### config.mk
export PLATFORM = asap7
export DESIGN_NAME = flop_add_pipe_flat
export DESIGN_NICKNAME = d
export VERILOG_FILES = /design/src/rtl/flop_add_pipe_if.sv /design/src/rtl/flop_add_pipe.sv /design/src/flat_wrapper.sv
export SDC_FILE = /design/constraint.sdc
export NUM_CORES = 1
export LEC_CHECK = 0
export BUFFER_PORTS_ARGS = -buffer_cell BUFx3_ASAP7_75t_R
export CELL_PAD_IN_SITES_DETAIL_PLACEMENT = 1
export CELL_PAD_IN_SITES_GLOBAL_PLACEMENT = 1
export CORE_ASPECT_RATIO = 1.25
export CORE_MARGIN = 0.75
export CORE_UTILIZATION = 48
export CORNER = TC
export DETAILED_ROUTE_END_ITERATION = 12
export MAX_ROUTING_LAYER = M5
export PLACE_DENSITY_LB_ADDON = 0.1
export SYNTH_ARGS = -nofsm -noshare
export SYNTH_HDL_FRONTEND = slang
export SYNTH_SLANG_ARGS = --single-unit
### constraint.sdc
# times in ps, capacitances in fF
create_clock -name clk -period 610 [get_ports clk]
set_input_delay 122 -clock clk [delete_from_list [all_inputs] [get_ports clk]]
set_output_delay 122 -clock clk [all_outputs]
set_load 5 [all_outputs]
### src/rtl/flop_add_pipe_if.sv
// flop_add_pipe_if: request/result valid-ready bundle for flop_add_pipe
interface flop_add_pipe_if #(parameter int MANT_W = 8, EXP_W = 4, TAG_W = 4);
  localparam int W = 1 + MANT_W + EXP_W;
  logic             in_valid;
  logic             in_ready;
  logic [W-1:0]     in_a;
  logic [W-1:0]     in_b;
  logic             in_sub;
  logic [TAG_W-1:0] in_tag;
  logic             out_valid;
  logic             out_ready;
  logic [W-1:0]     out_res;
  logic [TAG_W-1:0] out_tag;
  logic             out_ovf;
  logic             out_unf;
  logic             out_zero;
  modport master (
    output in_valid, in_a, in_b, in_sub, in_tag, out_ready,
    input  in_ready, out_valid, out_res, out_tag, out_ovf, out_unf, out_zero
  );
  modport slave (
    input  in_valid, in_a, in_b, in_sub, in_tag, out_ready,
    output in_ready, out_valid, out_res, out_tag, out_ovf, out_unf, out_zero
  );
endinterface

### src/rtl/flop_add_pipe.sv
// flop_add_pipe: three-stage add/subtract pipeline for packed {sign,mant,exp} floats
module flop_add_pipe #(
  parameter int MANT_W = 8,
  parameter int EXP_W  = 4,
  parameter int TAG_W  = 4
) (
  input logic           clk,
  input logic           reset,
  flop_add_pipe_if.slave bus
);
  localparam int W    = 1 + MANT_W + EXP_W;
  localparam int LZ_W = $clog2(MANT_W + 1);
  localparam int CW   = (LZ_W > EXP_W) ? LZ_W : EXP_W;
  logic              w_adv;
  logic              w_a_s, w_b_s, w_a_big;
  logic [MANT_W-1:0] w_a_m, w_b_m, w_m_big, w_m_small, w_aligned;
  logic [EXP_W-1:0]  w_a_e, w_b_e, w_e_big, w_e_small, w_d;
  logic              r1_valid, r1_sign, r1_match;
  logic [MANT_W-1:0] r1_m_big, r1_aligned;
  logic [EXP_W-1:0]  r1_e_big;
  logic [TAG_W-1:0]  r1_tag;
  logic [MANT_W:0]   w_sum;
  logic              r2_valid, r2_sign;
  logic [MANT_W:0]   r2_sum;
  logic [EXP_W-1:0]  r2_e_big;
  logic [TAG_W-1:0]  r2_tag;
  logic [CW-1:0]     w_lz;
  logic              w_exact, w_ovf, w_unf;
  logic [W-1:0]      w_res;
  assign w_adv        = ~bus.out_valid | bus.out_ready;
  assign bus.in_ready = w_adv;
  assign w_a_s     = bus.in_a[W-1];
  assign w_a_m     = bus.in_a[W-2:EXP_W];
  assign w_a_e     = bus.in_a[EXP_W-1:0];
  assign w_b_s     = bus.in_b[W-1] ^ bus.in_sub;
  assign w_b_m     = bus.in_b[W-2:EXP_W];
  assign w_b_e     = bus.in_b[EXP_W-1:0];
  assign w_a_big   = {w_a_e, w_a_m} >= {w_b_e, w_b_m};
  assign w_m_big   = w_a_big ? w_a_m : w_b_m;
  assign w_m_small = w_a_big ? w_b_m : w_a_m;
  assign w_e_big   = w_a_big ? w_a_e : w_b_e;
  assign w_e_small = w_a_big ? w_b_e : w_a_e;
  assign w_d       = w_e_big - w_e_small;
  assign w_aligned = (32'(w_d) >= MANT_W) ? '0 : w_m_small >> w_d;
  assign w_sum = r1_match ? {1'b0, r1_m_big} + {1'b0, r1_aligned}
                          : {1'b0, r1_m_big} - {1'b0, r1_aligned};
  always_comb begin
    w_lz = CW'(MANT_W);
    for (int i = 0; i < MANT_W; i++)
      if (r2_sum[i]) w_lz = CW'(MANT_W - 1 - i);
    w_exact = r2_sum == '0;
    w_ovf   = r2_sum[MANT_W] & (&r2_e_big);
    w_unf   = ~w_exact & ~r2_sum[MANT_W] & (w_lz > CW'(r2_e_big));
    w_res   = (w_exact | w_unf) ? '0 :
              w_ovf             ? {r2_sign, {(W-1){1'b1}}} :
              r2_sum[MANT_W]    ? {r2_sign, r2_sum[MANT_W:1], r2_e_big + EXP_W'(1)} :
                                  {r2_sign, r2_sum[MANT_W-1:0] << w_lz, r2_e_big - EXP_W'(w_lz)};
  end
  always_ff @(posedge clk or posedge reset) begin
    if (reset) begin
      r1_valid      <= 1'b0;
      r1_sign       <= 1'b0;
      r1_match      <= 1'b0;
      r1_m_big      <= '0;
      r1_aligned    <= '0;
      r1_e_big      <= '0;
      r1_tag        <= '0;
      r2_valid      <= 1'b0;
      r2_sign       <= 1'b0;
      r2_sum        <= '0;
      r2_e_big      <= '0;
      r2_tag        <= '0;
      bus.out_valid <= 1'b0;
      bus.out_res   <= '0;
      bus.out_tag   <= '0;
      bus.out_ovf   <= 1'b0;
      bus.out_unf   <= 1'b0;
      bus.out_zero  <= 1'b0;
    end else if (w_adv) begin
      r1_valid      <= bus.in_valid;
      r1_sign       <= w_a_big ? w_a_s : w_b_s;
      r1_match      <= w_a_s == w_b_s;
      r1_m_big      <= w_m_big;
      r1_aligned    <= w_aligned;
      r1_e_big      <= w_e_big;
      r1_tag        <= bus.in_tag;
      r2_valid      <= r1_valid;
      r2_sign       <= r1_sign;
      r2_sum        <= w_sum;
      r2_e_big      <= r1_e_big;
      r2_tag        <= r1_tag;
      bus.out_valid <= r2_valid;
      bus.out_res   <= w_res;
      bus.out_tag   <= r2_tag;
      bus.out_ovf   <= w_ovf;
      bus.out_unf   <= w_unf;
      bus.out_zero  <= w_exact | w_unf;
    end
  end
endmodule

### src/flat_wrapper.sv
// flat-port wrapper written by rule: the top's interface ports become plain ports
module flop_add_pipe_flat 
#(
  parameter int MANT_W = 8,
  parameter int EXP_W  = 4,
  parameter int TAG_W  = 4
)
  (clk, reset, bus_in_valid, bus_in_a, bus_in_b, bus_in_sub, bus_in_tag, bus_out_ready, bus_in_ready, bus_out_valid, bus_out_res, bus_out_tag, bus_out_ovf, bus_out_unf, bus_out_zero);
  flop_add_pipe_if #(.MANT_W(MANT_W), .EXP_W(EXP_W), .TAG_W(TAG_W)) bus_i ();
  input logic clk;
  input logic reset;
  input wire logic [$bits(bus_i.in_valid)-1:0] bus_in_valid;
  input wire logic [$bits(bus_i.in_a)-1:0] bus_in_a;
  input wire logic [$bits(bus_i.in_b)-1:0] bus_in_b;
  input wire logic [$bits(bus_i.in_sub)-1:0] bus_in_sub;
  input wire logic [$bits(bus_i.in_tag)-1:0] bus_in_tag;
  input wire logic [$bits(bus_i.out_ready)-1:0] bus_out_ready;
  output wire logic [$bits(bus_i.in_ready)-1:0] bus_in_ready;
  output wire logic [$bits(bus_i.out_valid)-1:0] bus_out_valid;
  output wire logic [$bits(bus_i.out_res)-1:0] bus_out_res;
  output wire logic [$bits(bus_i.out_tag)-1:0] bus_out_tag;
  output wire logic [$bits(bus_i.out_ovf)-1:0] bus_out_ovf;
  output wire logic [$bits(bus_i.out_unf)-1:0] bus_out_unf;
  output wire logic [$bits(bus_i.out_zero)-1:0] bus_out_zero;
  assign bus_i.in_valid = bus_in_valid;
  assign bus_i.in_a = bus_in_a;
  assign bus_i.in_b = bus_in_b;
  assign bus_i.in_sub = bus_in_sub;
  assign bus_i.in_tag = bus_in_tag;
  assign bus_i.out_ready = bus_out_ready;
  assign bus_in_ready = bus_i.in_ready;
  assign bus_out_valid = bus_i.out_valid;
  assign bus_out_res = bus_i.out_res;
  assign bus_out_tag = bus_i.out_tag;
  assign bus_out_ovf = bus_i.out_ovf;
  assign bus_out_unf = bus_i.out_unf;
  assign bus_out_zero = bus_i.out_zero;
  flop_add_pipe #(.MANT_W(MANT_W), .EXP_W(EXP_W), .TAG_W(TAG_W)) u_core (.clk(clk), .reset(reset), .bus(bus_i));
endmodule
; Word level (Yosys, flattened, before mapping)
; Cells that the tools add are included.
[classes]
addsub = 5
order_cmp = 3
eq_ne = 1
shifts = 2
mux = 18
bitwise_logic = 9
n_reduce_logical = 2
[op_table]
columns = cell, n
row1 = 4-bit two-way mux, 10
row2 = 12-bit two-way mux, 2
row3 = 8-bit two-way mux, 3
row4 = 13-bit two-way mux, 1
row5 = 12-bit greater-or-equal comparator, 1
row6 = 8-bit by 8-bit adder with 9-bit output, 1
row7 = 9-bit logical NOT, 1
row8 = 9-bit two-way mux, 1
row9 = 8-bit by 8-bit subtractor with 9-bit output, 1
row10 = 8-bit by 4-bit left shift with 8-bit output, 1
row11 = 8-bit by 4-bit >> shifter with 8-bit output, 1
row12 = 4-bit subtractor, 2
row13 = 4-bit by 1-bit adder with 4-bit output (second input constant), 1
row14 = 4-bit greater-or-equal comparator (second input constant), 1
row15 = 4-bit > comparator, 1
row16 = 4-bit AND reduction, 1
row17 = 1-bit bitwise AND, 3
row18 = 1-bit inverter, 3
row19 = 1-bit OR, 2
row20 = 1-bit equality test, 1
row21 = 1-bit two-way mux, 1
row22 = 1-bit bitwise XOR, 1
[totals]
reg_bits = 67
inputBits = 35
out_inout_bits = 22
wordCells = 58

; Logic depth before layout (Yosys ltp)
; Gate-level depths: netlist of the first run.
[depth]
word_depth = 12
mapped_depth = 15
mapped_depth_nobuf = 13

; Worst setup path after synthesis of the first run
; No wires, ideal clock.
[synth_path]
kind = input-to-reg
from = in bus_in_a[10]
to = reg u_core.r1_aligned[3]
setup_time_ps = 22.0
arrival_ps = 420.6
required_ps = 588.0
slack_ps = 167.5
stages = 10
n_path_buf = 1
cell_sequence = XNOR2x1 -> OA211x2 -> AO221x1 -> AO32x1 -> BUFx6f -> OR3x1 -> NAND3x1 -> AND4x2 -> AO211x2 -> AO32x1
[synth_between]
elab_chain_cells = 5
elab_cells_between_ends = 8
cone_classes = add/sub: 1 / order compare: 2 / shift: 1 / mux: 4
[synth_lines]
columns = element, line
row1 = start: declaration, flat_wrapper.sv:13  ; input wire logic [$bits(bus_i.in_a)-1:0] bus_in_a;
row2 = 12-bit greater-or-equal comparator, flop_add_pipe.sv:38  ; assign w_a_big = {w_a_e, w_a_m} >= {w_b_e, w_b_m};
row3 = "4-bit two-way mux, on equally long branches", "flop_add_pipe.sv:41, flop_add_pipe.sv:42"
row4 = 4-bit subtractor, flop_add_pipe.sv:43  ; assign w_d = w_e_big - w_e_small;
row5 = 8-bit by 4-bit >> shifter with 8-bit output / 4-bit greater-or-equal comparator (equally long branches), flop_add_pipe.sv:44  ; assign w_aligned = (32'(w_d) >= MANT_W) ? '0 : w_m_small >> w_d;
row6 = 8-bit two-way mux (*), flop_add_pipe.sv:44
row7 = end signal: assignment, flop_add_pipe.sv:84  ; r1_aligned <= w_aligned;
row8 = end: declaration, flop_add_pipe.sv:19  ; logic [MANT_W-1:0] r1_m_big, r1_aligned;
; Every way passes the cells marked *; elsewhere a longest branch is shown, timed or not.
; A chain may end at the register's enable or synchronous reset.

; Worst setup path after layout of the first run
[layout_path]
from = reg u_core.r2_sum[1]
to = reg, netlist name u_core.bus.out_res[9]
[layout_between]
elab_chain_cells = 11
elab_cells_between_ends = 17
cone_classes = order compare: 1 / shift: 1 / mux: 10 / bitwise: 4 / reduce/logical: 1
[layout_lines]
columns = element, line
row1 = start: declaration, flop_add_pipe.sv:24  ; logic [MANT_W:0] r2_sum;
row2 = start signal: assignment, flop_add_pipe.sv:89  ; r2_sum <= w_sum;
row3 = 4-bit two-way mux (7 in a row), flop_add_pipe.sv:50  ; if (r2_sum[i]) w_lz = CW'(MANT_W - 1 - i);
row4 = 8-bit by 4-bit left shift with 8-bit output / 4-bit > comparator (equally long branches), "flop_add_pipe.sv:57, flop_add_pipe.sv:53"
row5 = 12-bit two-way mux / 1-bit bitwise AND (equally long branches), "flop_add_pipe.sv:56, flop_add_pipe.sv:53"
row6 = 12-bit two-way mux / 1-bit OR (equally long branches), "flop_add_pipe.sv:55, flop_add_pipe.sv:54"
row7 = 13-bit two-way mux (*), flop_add_pipe.sv:54  ; w_res = (w_exact | w_unf) ? '0 :
; Marks and branches as above.

==> results of run 1 <==
per-layer routing:
layer	global-route usage, %	vias up	share of wire, %
M1	-	1936	-
M2	17.8	2795	34
M3	23.6	155	60
M4	1.70	31	4.0
M5	2.14	0	1.9
M6	-	0	0
M7	-	-	0
power by group through the flow:
stage          Sequential (mW)  Clock [mW]  Combinational, mW
2_1_floorplan            0.229           0              0.420
3_3_place_gp             0.248           0              0.460
3_5_place_dp             0.249           0              0.467
4_1_cts                  0.245      0.0979              0.467
5_1_grt                  0.250       0.102              0.486
6_report                 0.245      0.0967              0.465
final cells by class:
cell class | count | area [um^2] | share of cell area (%)
well taps | 98 | 2.86 | 3.56
multi-input cells | 356 | 38.9 | 48.4
tie cells | 67 | 2.93 | 3.65
clock buffers | 16 | 1.82 | 2.27
flip-flops and latches | 67 | 25.4 | 31.6
repair buffers | 61 | 5.34 | 6.64
inverters | 71 | 3.13 | 3.90
worst max-delay path: stages, from the launching register on:
cell	delay, ps
DFFASRHQNx1	85
INVx1	29
OAI21x1	13
AO21x1	23
AO21x1	33
AND2x2	35
NAND2x1	18
FAx1	22
INVx1	19
FAx1	27
AO21x1	28
AO21x1	58
AO221x1	50
OAI21x1	9
flip-flops by register name, summed over array words and instances (netlist names), 4 cells and up:
signal              cells
u_core.r1_m_big         8
u_core.bus.out_tag      4
u_core.r2_e_big         4
u_core.r1_tag           4
u_core.r1_e_big         4
u_core.bus.out_res     13
u_core.r1_aligned       8
u_core.r2_tag           4
u_core.r2_sum           9
synth_stat cells, types with 2 or more instances:
cell type,count,area (um^2)
AO211x2,3,0.700
AO31x2,2,0.467
FAx1,5,1.02
OA211x2,21,2.45
OR4x1,2,0.204
OA21x2,31,3.16
OR3x1,18,1.57
XNOR2x1,3,0.525
OAI22x1,8,1.17
AOI21x1,22,2.57
AO221x1,8,1.17
AND4x2,6,0.700
AND3x1,17,1.49
NOR2x1,16,1.40
AO21x1,61,5.34
AND4x1,5,0.510
AND2x2,28,2.45
XNOR2x2,19,3.05
BUFx2,22,1.60
AO22x1,3,0.394
MAJx2,5,0.656
AO32x1,8,0.933
NAND2x1,38,3.32
XOR2x2,6,0.962
OR2x2,6,0.525
OAI21x1,7,0.816
INVx1,71,3.11
DFFASRHQNx1,67,25.4
AOI22x1,2,0.292
worst paths after layout:
kind | endpoint | slack [ps] | cells after the start
worst max-delay path | u_core.bus.out_res[9]$_DFFE_PP0P_ | 136 | 13
worst min-delay path | u_core.bus.out_valid$_DFFE_PP0P_ | 55 | 1
worst max register to register | u_core.bus.out_res[9]$_DFFE_PP0P_ | 136 | 13
worst min register to register | u_core.bus.out_valid$_DFFE_PP0P_ | 55 | 1
max in group asynchronous | u_core.r1_aligned[2]$_DFFE_PP0P_ | 417 | 3
min in group asynchronous | u_core.bus.out_tag[2]$_DFFE_PP0P_ | 69 | 2
cell families (layout without fill, tap and decap cells):
group                      after synthesis  in the layout  synth area share (%)
and+or+nand+nor                        137            137                  17.7
DFF                                     67             67                  36.5
AOI/OAI and AO/OA                      181            181                  29.2
adders and majority gates               10             10                  2.41
buffers and inverters                   96            148                  7.53
xor gates and xnor gates                28             28                  6.52
other                                    1             67                0.0629
metrics by stage:
stage	hold WS (ps)	power (mW)	cells	utilization, %	cell area [um^2]
6_report	54.6	0.806	736	56.5	80.3
5_1_grt	57.1	0.838	736	56.5	80.3
4_1_cts	55.4	0.810	736	56.5	80.3
3_5_place_dp	55.8	0.716	720	55.2	78.5
3_3_place_gp	54.6	0.707	720	55.2	78.5
2_1_floorplan	53.2	0.649	586	-	72.4
==> flow_summary.toml, run 1 <==
[routing]
num_vias = 4917
ant_nets = 0
drc = 0
viasPerCell = 6.68
wl_m3_um = 838
drt-m2-wl_um = 479
drtPass1Iterations = 4
wl_per_cell_um = 1.90
wl_m4_um = 56
finalWirelength_um = 1400
drt_iter0_drc = 114

[power]
switching_power_mw = 0.327
power_density_nw_per_um2 = 10000
p_sw_share_pct = 40.6
ir_drop_v = 0.00411
p_comb_share_pct = 57.7
p_seq_share_pct = 30.4
clkPwrFrac_pct = 12.0
p_leak_nw = 52.1
internal_power_mw = 0.479

[floorplan]
die_y_um = 15.0
dieArea_um2 = 183
boundaryPins = 57
coreArea_um2 = 142
fp-row-count = 49
die_x_um = 12.3
initial_core_util_pct = 48.9

[timing]
max_clock_freq_ghz = 2.11
max_slew_margin_pct = 50.0
worst_slew_pin_slew_ps = 160
maxSlewViolCount = 0
setup_violations = 0
timing.final.ws_setup_ps = 136
rsz0062_at_grt = "no"
setup_tns_ps = 0
finalHoldViolCount = 0
fin_worst_skew_ps = 4.71
timing.final.crit_share_pct = 77.7
finalCriticalPeriod_ps = 474

[global_routing]
overflow = 0
grt_pass1_vias = 4916
track_usage_pct = 12.4
grt_pass1_wl_um = 2300
grt_max_degree = 51

[critical_path]
critPathLaunchType = "flip-flop"
cp.required_ps = 651
end_kind = "flip-flop"
cp.arrival_ps = 515
critPathMaxFanout = 12
r2r-start = "u_core.r2_sum[1]$_DFFE_PP0P_"
path_class = "flip-flop to flip-flop"
startpoint = "u_core.r2_sum[1]$_DFFE_PP0P_"

[clock_network]
h-tree-depth = 3
clockRootBuffer = "BUFx4"
cts_resized = 0
cts_hold_buf = 0
clock_latency_ps = 62
cts_tree = "done"
clkSinkCount = 67
cts_setup_buffers = 0
clk_path_buf_depth = 2
clkSlewWorstSetupHoldPaths_ps = 20
cts_made_buffers = 9

[finish]
drive_gt1_share_pct = 32.9
mostFrequentLayoutCells = "69 x INVx1, 67 x DFFASRHQNx1, 67 x TIEHIx1"
layout_commonest_cell = "INVx1"
finish.net_count = 673
area_growth_pct = 15.5
fill_cells = 1065
diodes = 0

[logic_synthesis]
syn_area_per_cell_um2 = 0.134
synth_warnings = 1
syn_area_um2 = 69.5
synth_cell_types = 39
synthArstFlopShare_pct = 100
yosysSeqAreaShare_pct = 36.5
synth_top_flop_cell = "DFFASRHQNx1"
ys_ff_latch = 67
syn_inst = 520

[placed_design]
gp_congestion = 0.572
hpwl_um = 1120
pre_cts_slack_ps = 85.3
port_buffers = 56

[worst_hold_path]
min-delay-start = "u_core.r2_valid$_DFFE_PP0P_"
hold_path.class = "flip-flop to flip-flop"

[status]
run_status = "complete, no violations"

[job]
cap_violations = 0
(Power assumes the default switching activity.)
==> run 2: changes to the inputs <==
Settings changed: CORE_UTILIZATION 48 to 43.
Clock period 610 ps to 430 ps, I/O delays scaled along.
==> flow_summary.toml, run 2 (synthesis gave the netlist of run 1 again) <==
[timing]
fin_worst_skew_ps = 4.30
rsz0062_at_grt = "no"
max_slew_margin_pct = 36.3
finalCriticalPeriod_ps = 404
max_clock_freq_ghz = 2.48
worst_slew_pin_slew_ps = 204
finalHoldViolCount = 0
maxSlewViolCount = 0
hold_ws_ps = 39.8
timing.final.crit_share_pct = 93.9
setup_violations = 0

[power]
p_sw_share_pct = 40.4
internal_power_mw = 0.704
clkPwrFrac_pct = 12.2
power_density_nw_per_um2 = 14300
p_leak_nw = 54.9
ir_drop_v = 0.00322
p_seq_share_pct = 28.3
switching_power_mw = 0.477
p_comb_share_pct = 59.5

[routing]
drt_iter0_drc = 93
drt-m2-wl_um = 497
wl_per_cell_um = 1.90
drc = 0
ant_nets = 0
num_vias = 4929
viasPerCell = 6.45
wl_m3_um = 869
finalWirelength_um = 1450
drtPass1Iterations = 4
wl_m4_um = 48

[global_routing]
grt_use_m2_pct = 16.9
grt_pass1_vias = 5080
grt_pass1_wl_um = 2400
busiest_layer = "M3"
track_usage_pct = 12.1
grtUsagem4_pct = 1.67
grt_max_degree = 68
m3_usage_pct = 23.2
overflow = 0

[critical_path]
critPathLaunchType = "flip-flop"
path_class = "flip-flop to flip-flop"
path_common_cell = "MAJx2"
cp.required_ps = 486
max_stage_delay_ps = 79
end_kind = "flip-flop"
critPathMaxFanout = 5
cp.arrival_ps = 460
path_cells = "NOR2x1 > XNOR2x2 > FAx1 > INVx1 > MAJx2 > AOI21x1 > FAx1 > INVx1 > MAJx2 > MAJx2 > XNOR2x2 > AO21x1"
cp_slowest_cell = "DFFASRHQNx1"

[clock_network]
clk_path_buf_depth = 2
clockRootBuffer = "BUFx4"
clkSinkCount = 67
cts_tree = "done"
h-tree-depth = 3
clkSlewWorstSetupHoldPaths_ps = 23
cts_setup_buffers = 0
cts_resized = 0
clock_latency_ps = 63
cts_made_buffers = 9
cts_hold_buf = 0

[status]
run_status = "complete, no violations"

[worst_hold_path]
hold_path.class = "input port to flip-flop"

[finish]
drive_gt1_share_pct = 35.3
reg_top3 = "u_core.bus.out_res x13, u_core.r2_sum x9"
stdcell_area_um2 = 82.6
layout_commonest_cell = "BUFx3"
area_growth_pct = 18.8
finish.net_count = 695
mostFrequentLayoutCells = "82 x BUFx3, 68 x INVx1, 67 x DFFASRHQNx1, 67 x TIEHIx1, 61 x AO21x1"
diodes = 0
largest_register = "u_core.bus.out_res"
largest_reg_flops = 13

[job]
cap_violations = 0

[floorplan]
coreArea_um2 = 159
fp-row-count = 52
die_y_um = 15.7
boundaryPins = 57
die_x_um = 12.9
dieArea_um2 = 202
initial_core_util_pct = 43.7

[placed_design]
place_area_um2 = 80.7
port_buffers = 56
hpwl_um = 1170
gp_congestion = 0.588
## run 2: routing by layer
metal / vias to the layer above / share of wire [%]
M1: 1982 / -
M2: 2777 / 34
M3: 134 / 60
M4: 36 / 3.3
M5: 0 / 2.4
M6: 0 / 0
M7: - / 0
## run 2: power by group through the flow
stage / Clock [mW] / Combinational (mW) / Sequential, mW
after global routing: 0.152 / 0.738 / 0.341
final: 0.144 / 0.703 / 0.334
after detailed placement: 0 / 0.705 / 0.341
after floorplan: 0 / 0.596 / 0.325
after CTS: 0.147 / 0.707 / 0.335
after global placement: 0 / 0.695 / 0.339
## run 2: worst max-delay path, delay by kind of cell, from the launching register on
kind            cells  cell delay, ps
fa+ha+maj           5             143
buf+inv             2              43
simple gates        1              19
flops               1              79
compound gates      2              38
xor+xnor            2              75
## run 2: final cells by class
cell class / count / area (um^2)
sequential: 67 / 25.4
multi-input combinational: 356 / 38.9
fill: 1170 / 76.6
clock inverter: 2 / 0.160
tie: 67 / 2.93
tap: 104 / 3.03
timing repair buffer: 83 / 7.32
clock buffer: 14 / 1.78
inverter: 71 / 3.15
## run 2: path summary, 6_finish.rpt
path / endpoint / depth (start not counted) / slack (ps) / from
min in group asynchronous: u_core.bus.out_tag[3]$_DFFE_PP0P_ / 3 / 75 / reset
max in group asynchronous: u_core.r2_e_big[0]$_DFFE_PP0P_ / 3 / 304 / reset
worst max register to register: u_core.r2_sum[7]$_DFFE_PP0P_ / 12 / 26 / u_core.r1_aligned[0]$_DFFE_PP0P_
worst min register to register: u_core.bus.out_valid$_DFFE_PP0P_ / 1 / 56 / u_core.r2_valid$_DFFE_PP0P_
worst min-delay path: u_core.r1_tag[3]$_DFFE_PP0P_ / 2 / 40 / bus_in_tag[3]
worst max-delay path: u_core.r2_sum[7]$_DFFE_PP0P_ / 12 / 26 / u_core.r1_aligned[0]$_DFFE_PP0P_
## run 2: per-stage QoR
| stage | worst slack, ps | util (%) | total power, mW | instances | setup TNS, ps |
|---|---|---|---|---|---|
| floorplan | 4.57 | - | 0.922 | 586 | 0 |
| global placement | 1.94 | 50.7 | 1.03 | 748 | 0 |
| detailed placement | -1.70 | 50.7 | 1.05 | 748 | -1.70 |
| CTS | 25.6 | 51.9 | 1.19 | 764 | 0 |
| global route | 9.25 | 51.9 | 1.23 | 764 | 0 |
| finish | 26.2 | 51.9 | 1.18 | 764 | 0 |
==> run 3: changes to the inputs <==
Settings changed: CORE_MARGIN 0.75 to 1, PLACE_DENSITY_LB_ADDON 0.1 to 0.05.
==> flow_summary.toml, run 3 (synthesis gave the netlist of run 1 again) <==
[status]
run_status = "complete, no violations"

[worst_hold_path]
hold_path.class = "input port to flip-flop"
min-delay-start = "bus_in_tag[2]"
hold_depth = 2
whs_endpoint = "u_core.r1_tag[2]$_DFFE_PP0P_"

[routing]
wl_per_cell_um = 1.89
drc = 0
drtPass1Iterations = 4
num_vias = 4899
viasPerCell = 6.41
finalWirelength_um = 1450
drt_iter0_drc = 94
ant_nets = 0

[placed_design]
place_area_um2 = 80.9
gp_congestion = 0.549
port_buffers = 56
hpwl_um = 1180

[clock_network]
cts_tree = "done"
clk_path_buf_depth = 2
clockRootBuffer = "BUFx4"
clkSinkCount = 67
cts_made_buffers = 9
cts_hold_buf = 0
cts_resized = 0
cts_setup_buffers = 0
clock_latency_ps = 63
h-tree-depth = 3
clkSlewWorstSetupHoldPaths_ps = 24

[finish]
diodes = 0
mostFrequentLayoutCells = "79 x BUFx3, 67 x INVx1, 67 x DFFASRHQNx1, 67 x TIEHIx1, 60 x AO21x1"
fill_cells = 1154
area_growth_pct = 18.8
largest_reg_flops = 13
stdcell_area_um2 = 82.6
layout_commonest_cell = "BUFx3"
finish.net_count = 695
reg_top3 = "u_core.bus.out_res x13, u_core.r2_sum x9"
drive_gt1_share_pct = 35.6
largest_register = "u_core.bus.out_res"

[floorplan]
dieArea_um2 = 217
fp-row-count = 52
die_x_um = 13.4
boundaryPins = 57
coreArea_um2 = 159
die_y_um = 16.2
initial_core_util_pct = 43.7

[critical_path]
worst-r2r-cell-count = 13
critPathLaunchType = "flip-flop"
path_buf_inv = 3
crit_family = "compound AO/OA/AOI/OAI gates"
cp_slowest_cell = "DFFASRHQNx1"
end_kind = "flip-flop"
cp.required_ps = 476
path_cells = "INVx1 > OAI21x1 > AO21x1 > AO21x1 > AND2x2 > NAND2x1 > FAx1 > INVx1 > FAx1 > AO21x1 > AO21x2 > BUFx3 > OA21x2"
path_class = "flip-flop to flip-flop"
path_common_cell = "AO21x1"
r2r_end = "u_core.bus.out_zero$_DFFE_PP0P_"
r2r-start = "u_core.r2_sum[1]$_DFFE_PP0P_"
reg2reg_slack_ps = 24
cp.arrival_ps = 452
max_stage_delay_ps = 62
critPathMaxFanout = 6

[timing]
finalCriticalPeriod_ps = 406
worst_slew_pin_slew_ps = 114
finalHoldViolCount = 0
maxSlewViolCount = 0
rsz0062_at_grt = "no"
setup_violations = 0
max_clock_freq_ghz = 2.46
hold_ws_ps = 38.8
fin_worst_skew_ps = 4.62
timing.final.crit_share_pct = 94.5
setup_tns_ps = 0
max_slew_margin_pct = 64.5

[power]
p_leak_nw = 54.9
power_density_nw_per_um2 = 14100
ir_drop_v = 0.00267

[global_routing]
grt_max_degree = 43
grt_pass1_wl_um = 2370
track_usage_pct = 11.0
grt_pass1_vias = 5085
overflow = 0

[job]
cap_violations = 0
## run 3: cell count changes in the layout (fill, tap and decap cells not counted), sizes merged
cell  delta
BUF      -3
INV      +3
## run 3: metrics by stage
stage / std cells / power, mW / setup WS, ps / utilization, %
after floorplan: 586 / 0.922 / 4.57 / -
after global placement: 748 / 1.03 / 8.47 / 50.8
after detailed placement: 748 / 1.04 / 3.52 / 50.8
after CTS: 764 / 1.17 / 6.20 / 51.9
after global routing: 764 / 1.21 / 6.81 / 51.9
final: 764 / 1.16 / 23.8 / 51.9
## run 3: cell type report
type	count	area [um^2]	share of cell area (%)
repair buffers	83	7.49	9.07
flip-flops and latches	67	25.4	30.8
clock inverters	5	0.437	0.530
multi-input cells	356	38.9	47.1
tie cells	67	2.93	3.55
clock buffers	11	1.27	1.54
inverters	71	3.16	3.83
well taps	104	3.03	3.67
## run 3: worst max path at each step
stage                            startpoint                                end  slack (ps)  cells past startpoint
2_1_floorplan  u_core.r2_sum[1]$_DFFE_PP0P_  u_core.bus.out_res[8]$_DFFE_PP0P_           5                     15
3_3_place_gp                   bus_in_b[10]   u_core.r1_aligned[3]$_DFFE_PP0P_           8                     10
3_5_place_dp                   bus_in_b[10]   u_core.r1_aligned[3]$_DFFE_PP0P_           4                     10
4_1_cts         u_core.r1_match$_DFFE_PP0P_       u_core.r2_sum[7]$_DFFE_PP0P_           6                     13
5_1_grt         u_core.r1_match$_DFFE_PP0P_       u_core.r2_sum[7]$_DFFE_PP0P_           7                     13
6_report       u_core.r2_sum[1]$_DFFE_PP0P_    u_core.bus.out_zero$_DFFE_PP0P_          24                     13
## run 3: power breakdown
group          internal (mW)  switching, mW  leakage (nW)
registers              0.266         0.0607          11.8
logic                  0.358          0.346          41.0
clock network         0.0587         0.0704          2.06
## run 3: routing by layer
layer / GRT usage, % / up-vias / wire length [um]
M7: - / - / 0
M6: - / 0 / 0
M5: 2.32 / 0 / 40
M4: 1.71 / 36 / 47
M3: 20.7 / 128 / 844
M2: 15.7 / 2755 / 512
M1: - / 1980 / -
## run 3: worst register-to-register path: stages, from the launching register on
cell and delay (ps):
DFFASRHQNx1 62, INVx1 18, OAI21x1 15, AO21x1 21, AO21x1 34, AND2x2 37
NAND2x1 15, FAx1 23, INVx1 18, FAx1 34, AO21x1 28, AO21x2 31
BUFx3 29, OA21x2 24
